`src/rtl/key_event_pkg.sv`:
```
// key_event_pkg: shared state encoding and event-vector bit positions for the key classifier
package key_event_pkg;
  typedef enum logic [2:0] {
    IDLE  = 3'd0,
    DOWN1 = 3'd1,
    UP1   = 3'd2,
    DOWN2 = 3'd3,
    LONG  = 3'd4
  } state_t;
  localparam int EV_PRESS   = 0;
  localparam int EV_RELEASE = 1;
  localparam int EV_CLICK   = 2;
  localparam int EV_DBL     = 3;
  localparam int EV_LONG    = 4;
  localparam int EV_RPT     = 5;
  localparam int EV_W       = 6;
endpackage

```
`src/rtl/key_event_timer.sv`:
```
// key_event_timer: saturating cycle counter with terminal compares for hold, gap and repeat periods
module key_event_timer #(
  parameter int LONG_CYC   = 16,
  parameter int DBL_GAP    = 12,
  parameter int REPEAT_CYC = 8,
  parameter int CNT_W      = 5
) (
  input  logic clk,
  input  logic rst,
  input  logic clr,
  output logic long_end,
  output logic dbl_end,
  output logic rpt_end
);
  logic [CNT_W-1:0] cnt;
  // count up from the last clear, holding at all-ones instead of wrapping
  always_ff @(posedge clk or posedge rst)
    if (rst) cnt <= '0;
    else cnt <= clr ? '0 : cnt + CNT_W'(~&cnt);
  assign long_end = cnt == CNT_W'(LONG_CYC - 1);
  assign dbl_end  = cnt == CNT_W'(DBL_GAP - 1);
  assign rpt_end  = (REPEAT_CYC != 0) && (cnt == CNT_W'(REPEAT_CYC - 1));
endmodule

```
`src/rtl/key_event.sv`:
```
// key_event: classifies a clean key level into press/release/click/double/long/repeat pulses
module key_event
  import key_event_pkg::*;
#(
  parameter int LONG_CYC   = 16,
  parameter int DBL_GAP    = 12,
  parameter int REPEAT_CYC = 8,
  parameter int CNT_W      = 5
) (
  input  logic clk,
  input  logic rst,
  input  logic en,
  input  logic din,
  output logic press,
  output logic rel,
  output logic click,
  output logic dbl,
  output logic long_press,
  output logic rpt,
  output logic busy
);
  if ((1 << CNT_W) < LONG_CYC || (1 << CNT_W) < DBL_GAP || (1 << CNT_W) < REPEAT_CYC ||
      LONG_CYC < 2 || DBL_GAP < 1) begin : g_bad_params
    $error("key_event: illegal LONG_CYC/DBL_GAP/REPEAT_CYC/CNT_W combination");
  end
  state_t state, state_n;
  logic [EV_W-1:0] ev, ev_n;
  logic hold, clr, long_end, dbl_end, rpt_end;
  // a rpt pulse restarts the repeat period without leaving LONG; disable also zeroes the count
  assign clr = (state_n != state) || ev_n[EV_RPT] || !en;
  key_event_timer #(
    .LONG_CYC(LONG_CYC), .DBL_GAP(DBL_GAP), .REPEAT_CYC(REPEAT_CYC), .CNT_W(CNT_W)
  ) u_timer (
    .clk(clk), .rst(rst), .clr(clr),
    .long_end(long_end), .dbl_end(dbl_end), .rpt_end(rpt_end)
  );
  // next state: a din change always beats counter expiry; hold blocks a key still down from a disable
  always_comb begin
    state_n = IDLE;
    case (state)
      IDLE:    state_n = din && !hold ? DOWN1 : IDLE;
      DOWN1:   state_n = !din ? UP1 : long_end ? LONG : DOWN1;
      UP1:     state_n = din ? DOWN2 : dbl_end ? IDLE : UP1;
      DOWN2:   state_n = !din ? IDLE : long_end ? LONG : DOWN2;
      LONG:    state_n = !din ? IDLE : LONG;
      default: state_n = IDLE;
    endcase
    if (!en) state_n = IDLE;
  end
  // pulses that accompany the transition taken on this edge
  always_comb begin
    ev_n = '0;
    if (en)
      case (state)
        IDLE:    ev_n[EV_PRESS] = din && !hold;
        DOWN1, DOWN2: begin
          ev_n[EV_RELEASE] = !din;
          ev_n[EV_LONG]    = din && long_end;
        end
        UP1: begin
          ev_n[EV_PRESS] = din;
          ev_n[EV_DBL]   = din;
          ev_n[EV_CLICK] = !din && dbl_end;
        end
        LONG: begin
          ev_n[EV_RELEASE] = !din;
          ev_n[EV_RPT]     = din && rpt_end;
        end
        default: ev_n = '0;
      endcase
  end
  // state, pulse and busy registers; hold remembers a key that was down while disabled
  always_ff @(posedge clk or posedge rst)
    if (rst) begin
      state <= IDLE;
      ev    <= '0;
      busy  <= 1'b0;
      hold  <= 1'b0;
    end else begin
      state <= state_n;
      ev    <= ev_n;
      busy  <= state_n != IDLE;
      hold  <= en ? hold && din : din;
    end
  assign press      = ev[EV_PRESS];
  assign rel        = ev[EV_RELEASE];
  assign click      = ev[EV_CLICK];
  assign dbl        = ev[EV_DBL];
  assign long_press = ev[EV_LONG];
  assign rpt        = ev[EV_RPT];
endmodule
```
`config.mk`:
```
export PLATFORM = ihp-sg13g2
export DESIGN_NAME = key_event
export DESIGN_NICKNAME = d
export VERILOG_FILES = /design/src/rtl/key_event_pkg.sv /design/src/rtl/key_event_timer.sv /design/src/rtl/key_event.sv
export SDC_FILE = /design/constraint.sdc
export NUM_CORES = 1
export LEC_CHECK = 0
export ABC_CLOCK_PERIOD_IN_PS = 1000
export BUFFER_PORTS_ARGS = -buffer_cell sg13g2_buf_2
export CAP_MARGIN = 10
export CORE_AREA = 20 20 83 86
export DETAILED_ROUTE_END_ITERATION = 7
export DIE_AREA = 0 0 103 106
export PLACE_DENSITY_LB_ADDON = 0.15
export SLEW_MARGIN = 10
export SYNTH_ARGS = -nofsm -noshare
export SYNTH_HDL_FRONTEND = slang
export SYNTH_SLANG_ARGS = --single-unit
```
`constraint.sdc`:
```
create_clock -name clk -period 1 [get_ports clk]
set_input_delay 0.2 -clock clk [delete_from_list [all_inputs] [get_ports clk]]
set_output_delay 0.2 -clock clk [all_outputs]
set_load 0.01 [all_outputs]
```
==> impl_metrics.env, run 1 <==
export IMPL_cts_max_level=2
export IMPL_drt_initial_drc_count=51
export IMPL_fill_cells=248
export IMPL_reg2regPathDepth=4
export IMPL_startpoint_type="flop"
export IMPL_path_clk_slew_ns=0.05
export IMPL_crit_path_end_kind="flop"
export IMPL_fp_row_count=16
export IMPL_drv_slew=0
export IMPL_nets=123
export IMPL_synth_nets=93
export IMPL_track_usage_pct=3.70
export IMPL_holdCritPathClass="in -> reg"
export IMPL_worstPathMaxFanout=5
export IMPL_endpoint="u_timer.cnt[3]"
export IMPL_synth_top_area_share_pct=52.4
export IMPL_r2r_end="u_timer.cnt[3]"
export IMPL_cts_sinks=16
export IMPL_drive_gt1_share_pct=21.4
export IMPL_die_w_um=103
export IMPL_peakVddDrop_mv=2.10
export IMPL_cap_viol_max_count=0
export IMPL_startpoint="u_timer.cnt[1]"
export IMPL_syn_area_mm2=0.00150
export IMPL_clock_latency_ns=0.18
export IMPL_ys_seq_area_share_pct=52.4
export IMPL_multi_input_area_um2=640
export IMPL_finalPower_mw=1.22
export IMPL_gr_usage_metal2_pct=8.51
export IMPL_path_class="reg -> reg"
export IMPL_grt_max_degree=9
export IMPL_fmax_mhz=1030
export IMPL_final_min_clock_period_ns=0.969
export IMPL_switching_share_pct=15.9
export IMPL_reg2reg_slack_ns=0.03
export IMPL_synth_distinct_cells=22
export IMPL_cts_buffers=5
export IMPL_die_area_mm2=0.0109
export IMPL_worst_pin_slew_ns=0.220
export IMPL_finish_utilization_pct=45.8
export IMPL_wire_per_inst_um=22.2
export IMPL_place_ws_ns=0.0464
export IMPL_ant_nets=0
export IMPL_final_setup_worst_slack_ns=0.0310
export IMPL_postSynthCellCount=89
export IMPL_taps=0
export IMPL_critical_path_arrival_ns=1.03
export IMPL_drv_fanout=0
export IMPL_mostFrequentLayoutCells="16 x buf_2, 16 x buf_1, 10 x dfrbpq_1"
export IMPL_clock_path_buffers=2
export IMPL_fin_skew_ns=0.00643
export IMPL_r2r_start="u_timer.cnt[1]"
export IMPL_status="complete, no violations"
export IMPL_leakage_nw=131
export IMPL_ios=11
export IMPL_vias_per_cell=6.35
export IMPL_vias=743
export IMPL_use_metal4_pct=0
export IMPL_p_int_mw=1.02
export IMPL_cp_required_ns=1.06
export IMPL_holdBufCountCts=0
export IMPL_ys_warn_count=1
export IMPL_power_frac_comb_pct=6.7
export IMPL_grt_pass1_wl_um=4280
export IMPL_use_metal3_pct=6.55
export IMPL_hold_violations=0
export IMPL_setup_violations=0
export IMPL_top_usage_layer="Metal2"
export IMPL_dpl_hpwl_um=2010
export IMPL_cts_root_buf="buf_2"
export IMPL_yosysTopAreaCell="dfrbpq_1"
export IMPL_wl_um=2600
export IMPL_cts_tree="built"
export IMPL_synth_area_leaders="dfrbpq_1 52%, a221oi_1 4.9%, nand2b_1 4.2%"
export IMPL_cellPowerDensity_mw_per_mm2=705
export IMPL_drc=0
export IMPL_start_util_pct=39.6
export IMPL_finalCritPeriodShare_pct=96.9
export IMPL_dr_pass1_iters=4
export IMPL_syn_area_per_cell_um2=16.8
export IMPL_syn_to_final_growth_pct=15.7
export IMPL_min_from="en"
export IMPL_max_stage_delay_ns=0.26
export IMPL_grt_overflow=0
export IMPL_fp_coreArea_mm2=0.00377
export IMPL_routabilityCongestion=0.458
export IMPL_antenna_found_initial=0
export IMPL_synth_seq_cells=16
export IMPL_pwr_share_seq_pct=74.1
export IMPL_slowest_stage="a221oi_1"
export IMPL_port_buffers=10
export IMPL_switchingPower_uw=193
export IMPL_diodes=0
export IMPL_die_h_um=106
export IMPL_slew_headroom_pct=91.2
export IMPL_worstPathCellList="and2_1, nand4_1, a221oi_1, nor4_1"
export IMPL_grt_pass1_vias=758
export IMPL_regArea_um2=795
export IMPL_power_frac_clock_pct=19.2
## cells by family (layout without fill, tap and decap cells)
group / count (synthesis) / in the layout / synth area share (%)
buffers and inverters: 10 / 38 / 5.58
DFF: 16 / 16 / 52.4
and+or+nand+nor: 46 / 46 / 28.8
AOI/OAI and AO/OA: 17 / 17 / 13.2
## cell usage after synthesis, drive strengths merged
cell / count
a22oi: 1
nand3: 3
nor2b: 4
a21o: 4
nor2: 6
or2: 2
nand2b: 7
nand2: 4
nor4: 3
dfrbpq: 16
and2: 4
nand3b: 3
inv: 6
o21ai: 4
or3: 1
and3: 1
a221oi: 5
a21oi: 3
buf: 4
nand4: 3
nor3: 5
## worst min-delay path by stage
stage,end,slack (ns),cells after the start
finish,ev[1],0.21,3
global route,ev[1],0.20,3
CTS,ev[1],0.20,3
detailed placement,state[0],0.32,1
global placement,state[0],0.32,1
floorplan,state[0],0.28,1
## timing repair
| item | CTS | global route |
|---|---|---|
| endpoints found under the setup margin | 0 | 7 |
| setup buffers | 0 | 1 |
| resized for setup | 0 | 8 |
| hold endpoints to repair | 0 | 0 |
## stage by stage
| step | cells | hold WS, ns | cell area, µm² | setup TNS, ns |
|---|---|---|---|---|
| floorplan | 89 | 0.285 | 1500 | 0 |
| CTS | 116 | 0.200 | 1700 | 0 |
| global placement | 111 | 0.321 | 1650 | 0 |
| detailed placement | 111 | 0.317 | 1650 | 0 |
| finish | 117 | 0.211 | 1730 | 0 |
| global route | 117 | 0.201 | 1730 | -0.0762 |
## power groups by stage
stage | logic [mW] | registers (mW) | clock network, mW
detailed placement | 0.0811 | 0.911 | 0
global route | 0.0935 | 0.903 | 0.272
floorplan | 0.0539 | 0.908 | 0
CTS | 0.0816 | 0.899 | 0.246
global placement | 0.0820 | 0.911 | 0
finish | 0.0822 | 0.903 | 0.233
## worst max-delay path: cells and delay by family (launching register included)
kind,cells,cell delay [ns]
AOI/OAI and AO/OA,1,0.26
DFF,1,0.22
and+or+nand+nor,3,0.37
## metal layers
layer	up-vias	wire length [µm]
Metal5	-	0
Metal3	13	1250
Metal2	346	1310
Metal1	384	-
Metal4	0	37
## area by class of cell
type,count,area share (%)
repair buffers,27,12.5
flip-flops and latches,16,46.0
multi-input cells,63,37.0
inverters,6,1.89
clock buffers,5,2.62
## flip-flops by register name, indices dropped and copies added (netlist names)
name         cells
ev               6
hold             1
state            3
busy             1
u_timer.cnt      5
No activity file was read; power rests on OpenSTA's default activity.
==> inputs of run 2 (changes only) <==
CORE_AREA = 35 35 98 101   (was 20 20 83 86)
DIE_AREA = 0 0 133 136   (was 0 0 103 106)
RECOVER_POWER = 100   (was unset)
SLEW_MARGIN = unset   (was 10)
==> impl_metrics.env, run 2 (synthesis results as in run 1) <==
export IMPL_clock_path_buffers=2
export IMPL_cts_root_buf="buf_2"
export IMPL_reg2reg_slack_ns=0.04
export IMPL_fp_coreArea_mm2=0.00380
export IMPL_die_h_um=136
export IMPL_cts_sinks=16
export IMPL_fp_row_count=16
export IMPL_die_area_mm2=0.0181
export IMPL_cts_tree="built"
export IMPL_reg2regPathDepth=5
export IMPL_path_clk_slew_ns=0.05
export IMPL_grt_pass1_vias=752
export IMPL_dr_pass1_iters=4
export IMPL_peakVddDrop_mv=2.71
export IMPL_cp_required_ns=1.06
export IMPL_track_usage_pct=2.27
export IMPL_reg_top3="ev (6), u_timer.cnt (5), state (3)"
export IMPL_startpoint_type="flop"
export IMPL_holdBufCountCts=0
export IMPL_post_dp_cell_area_mm2=0.00169
export IMPL_drc=0
export IMPL_fin_setup_tns_ns=0
export IMPL_die_w_um=133
export IMPL_dp_cells=114
export IMPL_timing_hold_ws_ns=0.213
export IMPL_hold_end="ev[1]"
export IMPL_rsz0062_at_grt="yes"
export IMPL_ios=11
export IMPL_path_class="reg -> reg"
export IMPL_cellPowerDensity_mw_per_mm2=692
export IMPL_drv_fanout=0
export IMPL_cts_max_level=2
export IMPL_dpl_hpwl_um=2260
export IMPL_grt_max_degree=9
export IMPL_wl_um=2800
export IMPL_setup_violations=0
export IMPL_finalCritPeriodShare_pct=96.1
export IMPL_hold_violations=0
export IMPL_syn_to_final_growth_pct=17.5
export IMPL_port_buffers=10
export IMPL_fin_cells=121
export IMPL_cts_buffers=5
export IMPL_min_path_cells=3
export IMPL_regArea_um2=791
export IMPL_status="complete, no violations"
export IMPL_drt_initial_drc_count=55
export IMPL_clock_latency_ns=0.18
export IMPL_holdCritPathClass="in -> reg"
export IMPL_regMostFlops="ev"
export IMPL_worst_pin_slew_ns=0.227
export IMPL_drv_slew=0
export IMPL_routabilityCongestion=0.468
export IMPL_fmax_mhz=1040
export IMPL_fin_skew_ns=0.00456
export IMPL_final_common_cell="buf_1"
export IMPL_diodes=0
export IMPL_largest_reg_flops=6
export IMPL_taps=0
export IMPL_slew_headroom_pct=90.9
export IMPL_multi_input_area_um2=633
export IMPL_antenna_found_initial=0
export IMPL_grt_pass1_wl_um=4520
export IMPL_vias=724
export IMPL_wire_per_inst_um=23.1
export IMPL_ant_nets=0
export IMPL_final_min_clock_period_ns=0.961
export IMPL_grt_overflow=0
export IMPL_leakage_nw=132
export IMPL_worstPathMaxFanout=3
export IMPL_drive_gt1_share_pct=14.0
export IMPL_cap_viol_max_count=0
export IMPL_fill_cells=240
export IMPL_nets=127
export IMPL_mostFrequentLayoutCells="26 x buf_1, 12 x dfrbpq_1, 9 x buf_2"
export IMPL_r2r_start="u_timer.cnt[1]"
export IMPL_critical_path_arrival_ns=1.02
export IMPL_r2r_end="busy"
export IMPL_start_util_pct=39.3
export IMPL_vias_per_cell=5.98
export IMPL_crit_path_end_kind="flop"
export IMPL_min_from="en"
export IMPL_design_area_mm2=0.00176
-- run 2: per-stage QoR --
stage | util (%) | setup WS, ns | power (mW)
3_3_place_gp | 44.6 | 0.00805 | 1.00
3_5_place_dp | 44.6 | 0.0142 | 1.00
5_1_grt | 46.2 | -0.0391 | 1.26
6_report | 46.2 | 0.0390 | 1.21
2_1_floorplan | - | 0.111 | 0.962
4_1_cts | 45.8 | 0.0120 | 1.23
-- run 2: power by group --
group          switching (mW)  internal, mW  total, mW
Combinational          0.0498        0.0373     0.0871
Sequential             0.0110         0.890      0.901
Clock                   0.128        0.0985      0.227
Total                   0.189          1.03       1.21
-- run 2: timing repair --
action,4_1_cts,5_1_grt
setup buffers,0,2
setup endpoints to repair,0,4
resized for setup,0,10
endpoints found under the hold margin,0,0
-- run 2: critical path, stage by stage, from the launching register on --
cell and delay, ns:
dfrbpq_2 0.20, buf_2 0.08, nand4_1 0.13, nand2b_2 0.15, a221oi_1 0.17, o21ai_1 0.10
-- run 2: cell type report --
class | instances | share of cell area (%)
clock buffer | 5 | 2.58
inverter | 6 | 2.17
multi-input combinational | 63 | 36.1
sequential | 16 | 45.0
timing repair buffer | 31 | 14.2
-- run 2: how the worst max path moves through the flow --
stage / startpoint / end / slack (ns) / depth (start not counted)
detailed placement: din / u_timer.cnt[3] / 0.01 / 5
global placement: din / busy / 0.008 / 5
floorplan: u_timer.cnt[0] / u_timer.cnt[2] / 0.11 / 4
CTS: u_timer.cnt[0] / busy / 0.01 / 5
global route: u_timer.cnt[1] / busy / -0.04 / 5
finish: u_timer.cnt[1] / busy / 0.04 / 5
-- run 2: metal layers --
metal   global-route usage (%)  routed length [µm]  up-vias  part of all wire [%]
Metal1                       -                   -      394                     -
Metal2                    5.32                1520      319                    54
Metal3                    3.93                1230       11                    44
Metal4                       0                  52        0                   1.9
Metal5                       0                   0        -                     0
==> inputs of run 3 (changes only) <==
CTS_BUF_LIST = sg13g2_buf_16   (was unset)
==> impl_metrics.env, run 3 (synthesis results as in run 1) <==
export IMPL_status="complete, no violations"
export IMPL_grt_pass1_wl_um=4530
export IMPL_leakage_nw=127
export IMPL_largest_reg_flops=6
export IMPL_drc=0
export IMPL_worst_pin_slew_ns=0.224
export IMPL_die_area_mm2=0.0181
export IMPL_regMostFlops="ev"
export IMPL_final_common_cell="buf_1"
export IMPL_peakVddDrop_mv=5.11
export IMPL_dpl_hpwl_um=2260
export IMPL_r2r_start="u_timer.cnt[1]"
export IMPL_reg2regPathDepth=5
export IMPL_grt_max_degree=9
export IMPL_metal2Wirelength_um=1530
export IMPL_finalCritPeriodShare_pct=94.9
export IMPL_metal4_length_um=65
export IMPL_port_buffers=10
export IMPL_start_util_pct=39.3
export IMPL_r2r_end="busy"
export IMPL_place_ws_ns=0.0142
export IMPL_syn_to_final_growth_pct=29.1
export IMPL_post_dp_cell_area_mm2=0.00169
export IMPL_taps=0
export IMPL_routabilityCongestion=0.468
export IMPL_path_clk_slew_ns=0.02
export IMPL_wl_um=2800
export IMPL_ant_nets=0
export IMPL_fin_skew_ns=0.000779
export IMPL_path_class="reg -> reg"
export IMPL_vias=755
export IMPL_finish_utilization_pct=50.8
export IMPL_drv_slew=0
export IMPL_clock_latency_ns=0.13
export IMPL_fp_coreArea_mm2=0.00380
export IMPL_cap_viol_max_count=0
export IMPL_holdCritPathClass="in -> reg"
export IMPL_slowest_stage="dfrbpq_2"
export IMPL_grt_overflow=0
export IMPL_slew_headroom_pct=91.1
export IMPL_hold_violations=0
export IMPL_fin_setup_tns_ns=0
export IMPL_crit_cells=5
export IMPL_mostFrequentLayoutCells="24 x buf_1, 13 x dfrbpq_1, 6 x nor2_1, 6 x nand2b_1"
export IMPL_drv_fanout=0
export IMPL_cts_root_buf="buf_16"
export IMPL_fmax_mhz=1050
export IMPL_wl_metal3_um=1210
export IMPL_design_area_mm2=0.00193
export IMPL_cellPowerDensity_mw_per_mm2=999
export IMPL_startpoint_type="flop"
export IMPL_dp_cells=114
export IMPL_grt_pass1_vias=747
export IMPL_die_h_um=136
export IMPL_fp_row_count=16
export IMPL_clock_path_buffers=2
export IMPL_crit_path_end_kind="flop"
export IMPL_nets=126
export IMPL_wire_per_inst_um=23.3
export IMPL_cts_tree="built"
export IMPL_rsz0062_at_grt="yes"
export IMPL_drt_initial_drc_count=62
export IMPL_drive_gt1_share_pct=14.2
export IMPL_fin_cells=120
export IMPL_die_w_um=133
export IMPL_antenna_found_initial=0
export IMPL_setup_violations=0
export IMPL_reg_top3="ev (6), u_timer.cnt (5), state (3)"
export IMPL_cts_buffers=5
export IMPL_final_setup_worst_slack_ns=0.0511
export IMPL_track_usage_pct=2.27
export IMPL_endpoint="busy"
export IMPL_reg2reg_slack_ns=0.05
export IMPL_critPathBufInv=1
export IMPL_final_min_clock_period_ns=0.949
export IMPL_ios=11
export IMPL_dr_pass1_iters=4
export IMPL_cts_sinks=16
export IMPL_cts_max_level=2
export IMPL_cp_required_ns=1.00
export IMPL_diodes=0
export IMPL_critical_path_arrival_ns=0.95
export IMPL_vias_per_cell=6.29
export IMPL_max_stage_delay_ns=0.18
export IMPL_worstPathMaxFanout=3
export IMPL_startpoint="u_timer.cnt[1]"
export IMPL_crit_family="simple AND/OR/NAND/NOR gates"
export IMPL_worstPathCellList="buf_2, nand4_1, nand2b_2, a221oi_1, o21ai_1"
export IMPL_fill_cells=228
-- run 3: cell type report --
| type | instances | area (µm²) | area share, % |
|---|---|---|---|
| multi-input cells | 63 | 633 | 32.8 |
| flip-flops and latches | 16 | 789 | 40.9 |
| inverters | 6 | 38.1 | 1.97 |
| clock buffers | 5 | 227 | 11.7 |
| repair buffers | 30 | 243 | 12.6 |
-- run 3: how the worst min path moves through the flow --
stage | startpoint | to | slack [ns] | depth (start not counted)
floorplan | hold | state[0] | 0.28 | 1
global placement | hold | state[0] | 0.33 | 1
detailed placement | hold | state[0] | 0.33 | 1
CTS | en | ev[1] | 0.26 | 3
global route | en | ev[1] | 0.27 | 3
finish | en | ev[1] | 0.27 | 3
-- run 3: through the flow --
step,hold WS (ns),power (mW)
finish,0.267,1.93
global route,0.273,1.98
CTS,0.258,1.95
detailed placement,0.329,1.00
global placement,0.328,1.00
floorplan,0.285,0.962
-- run 3: power by group --
group          internal [mW]  switching [mW]
sequential             0.895          0.0109
combinational         0.0367          0.0495
clock                  0.725           0.211
-- run 3: worst reg2reg max path: cells and delay by family (launching register included) --
| kind | cells | stage delay (ns) |
|---|---|---|
| flip-flops | 1 | 0.18 |
| buffers and inverters | 1 | 0.08 |
| AND/OR/NAND/NOR | 2 | 0.28 |
| AO/OA/AOI/OAI | 2 | 0.27 |
-- run 3: repair_timing --
item,in CTS,in global routing
hold buffers,0,0
setup buffers,0,1
endpoints found under the setup margin,0,4
gates resized for setup,0,9
-- run 3: routing by layer --
metal | GRT usage (%) | vias up | share of wire [%]
Metal5 | 0 | - | 0
Metal4 | 0 | 0 | 2.3
Metal3 | 3.67 | 19 | 43
Metal2 | 5.65 | 340 | 55
Metal1 | - | 396 | -
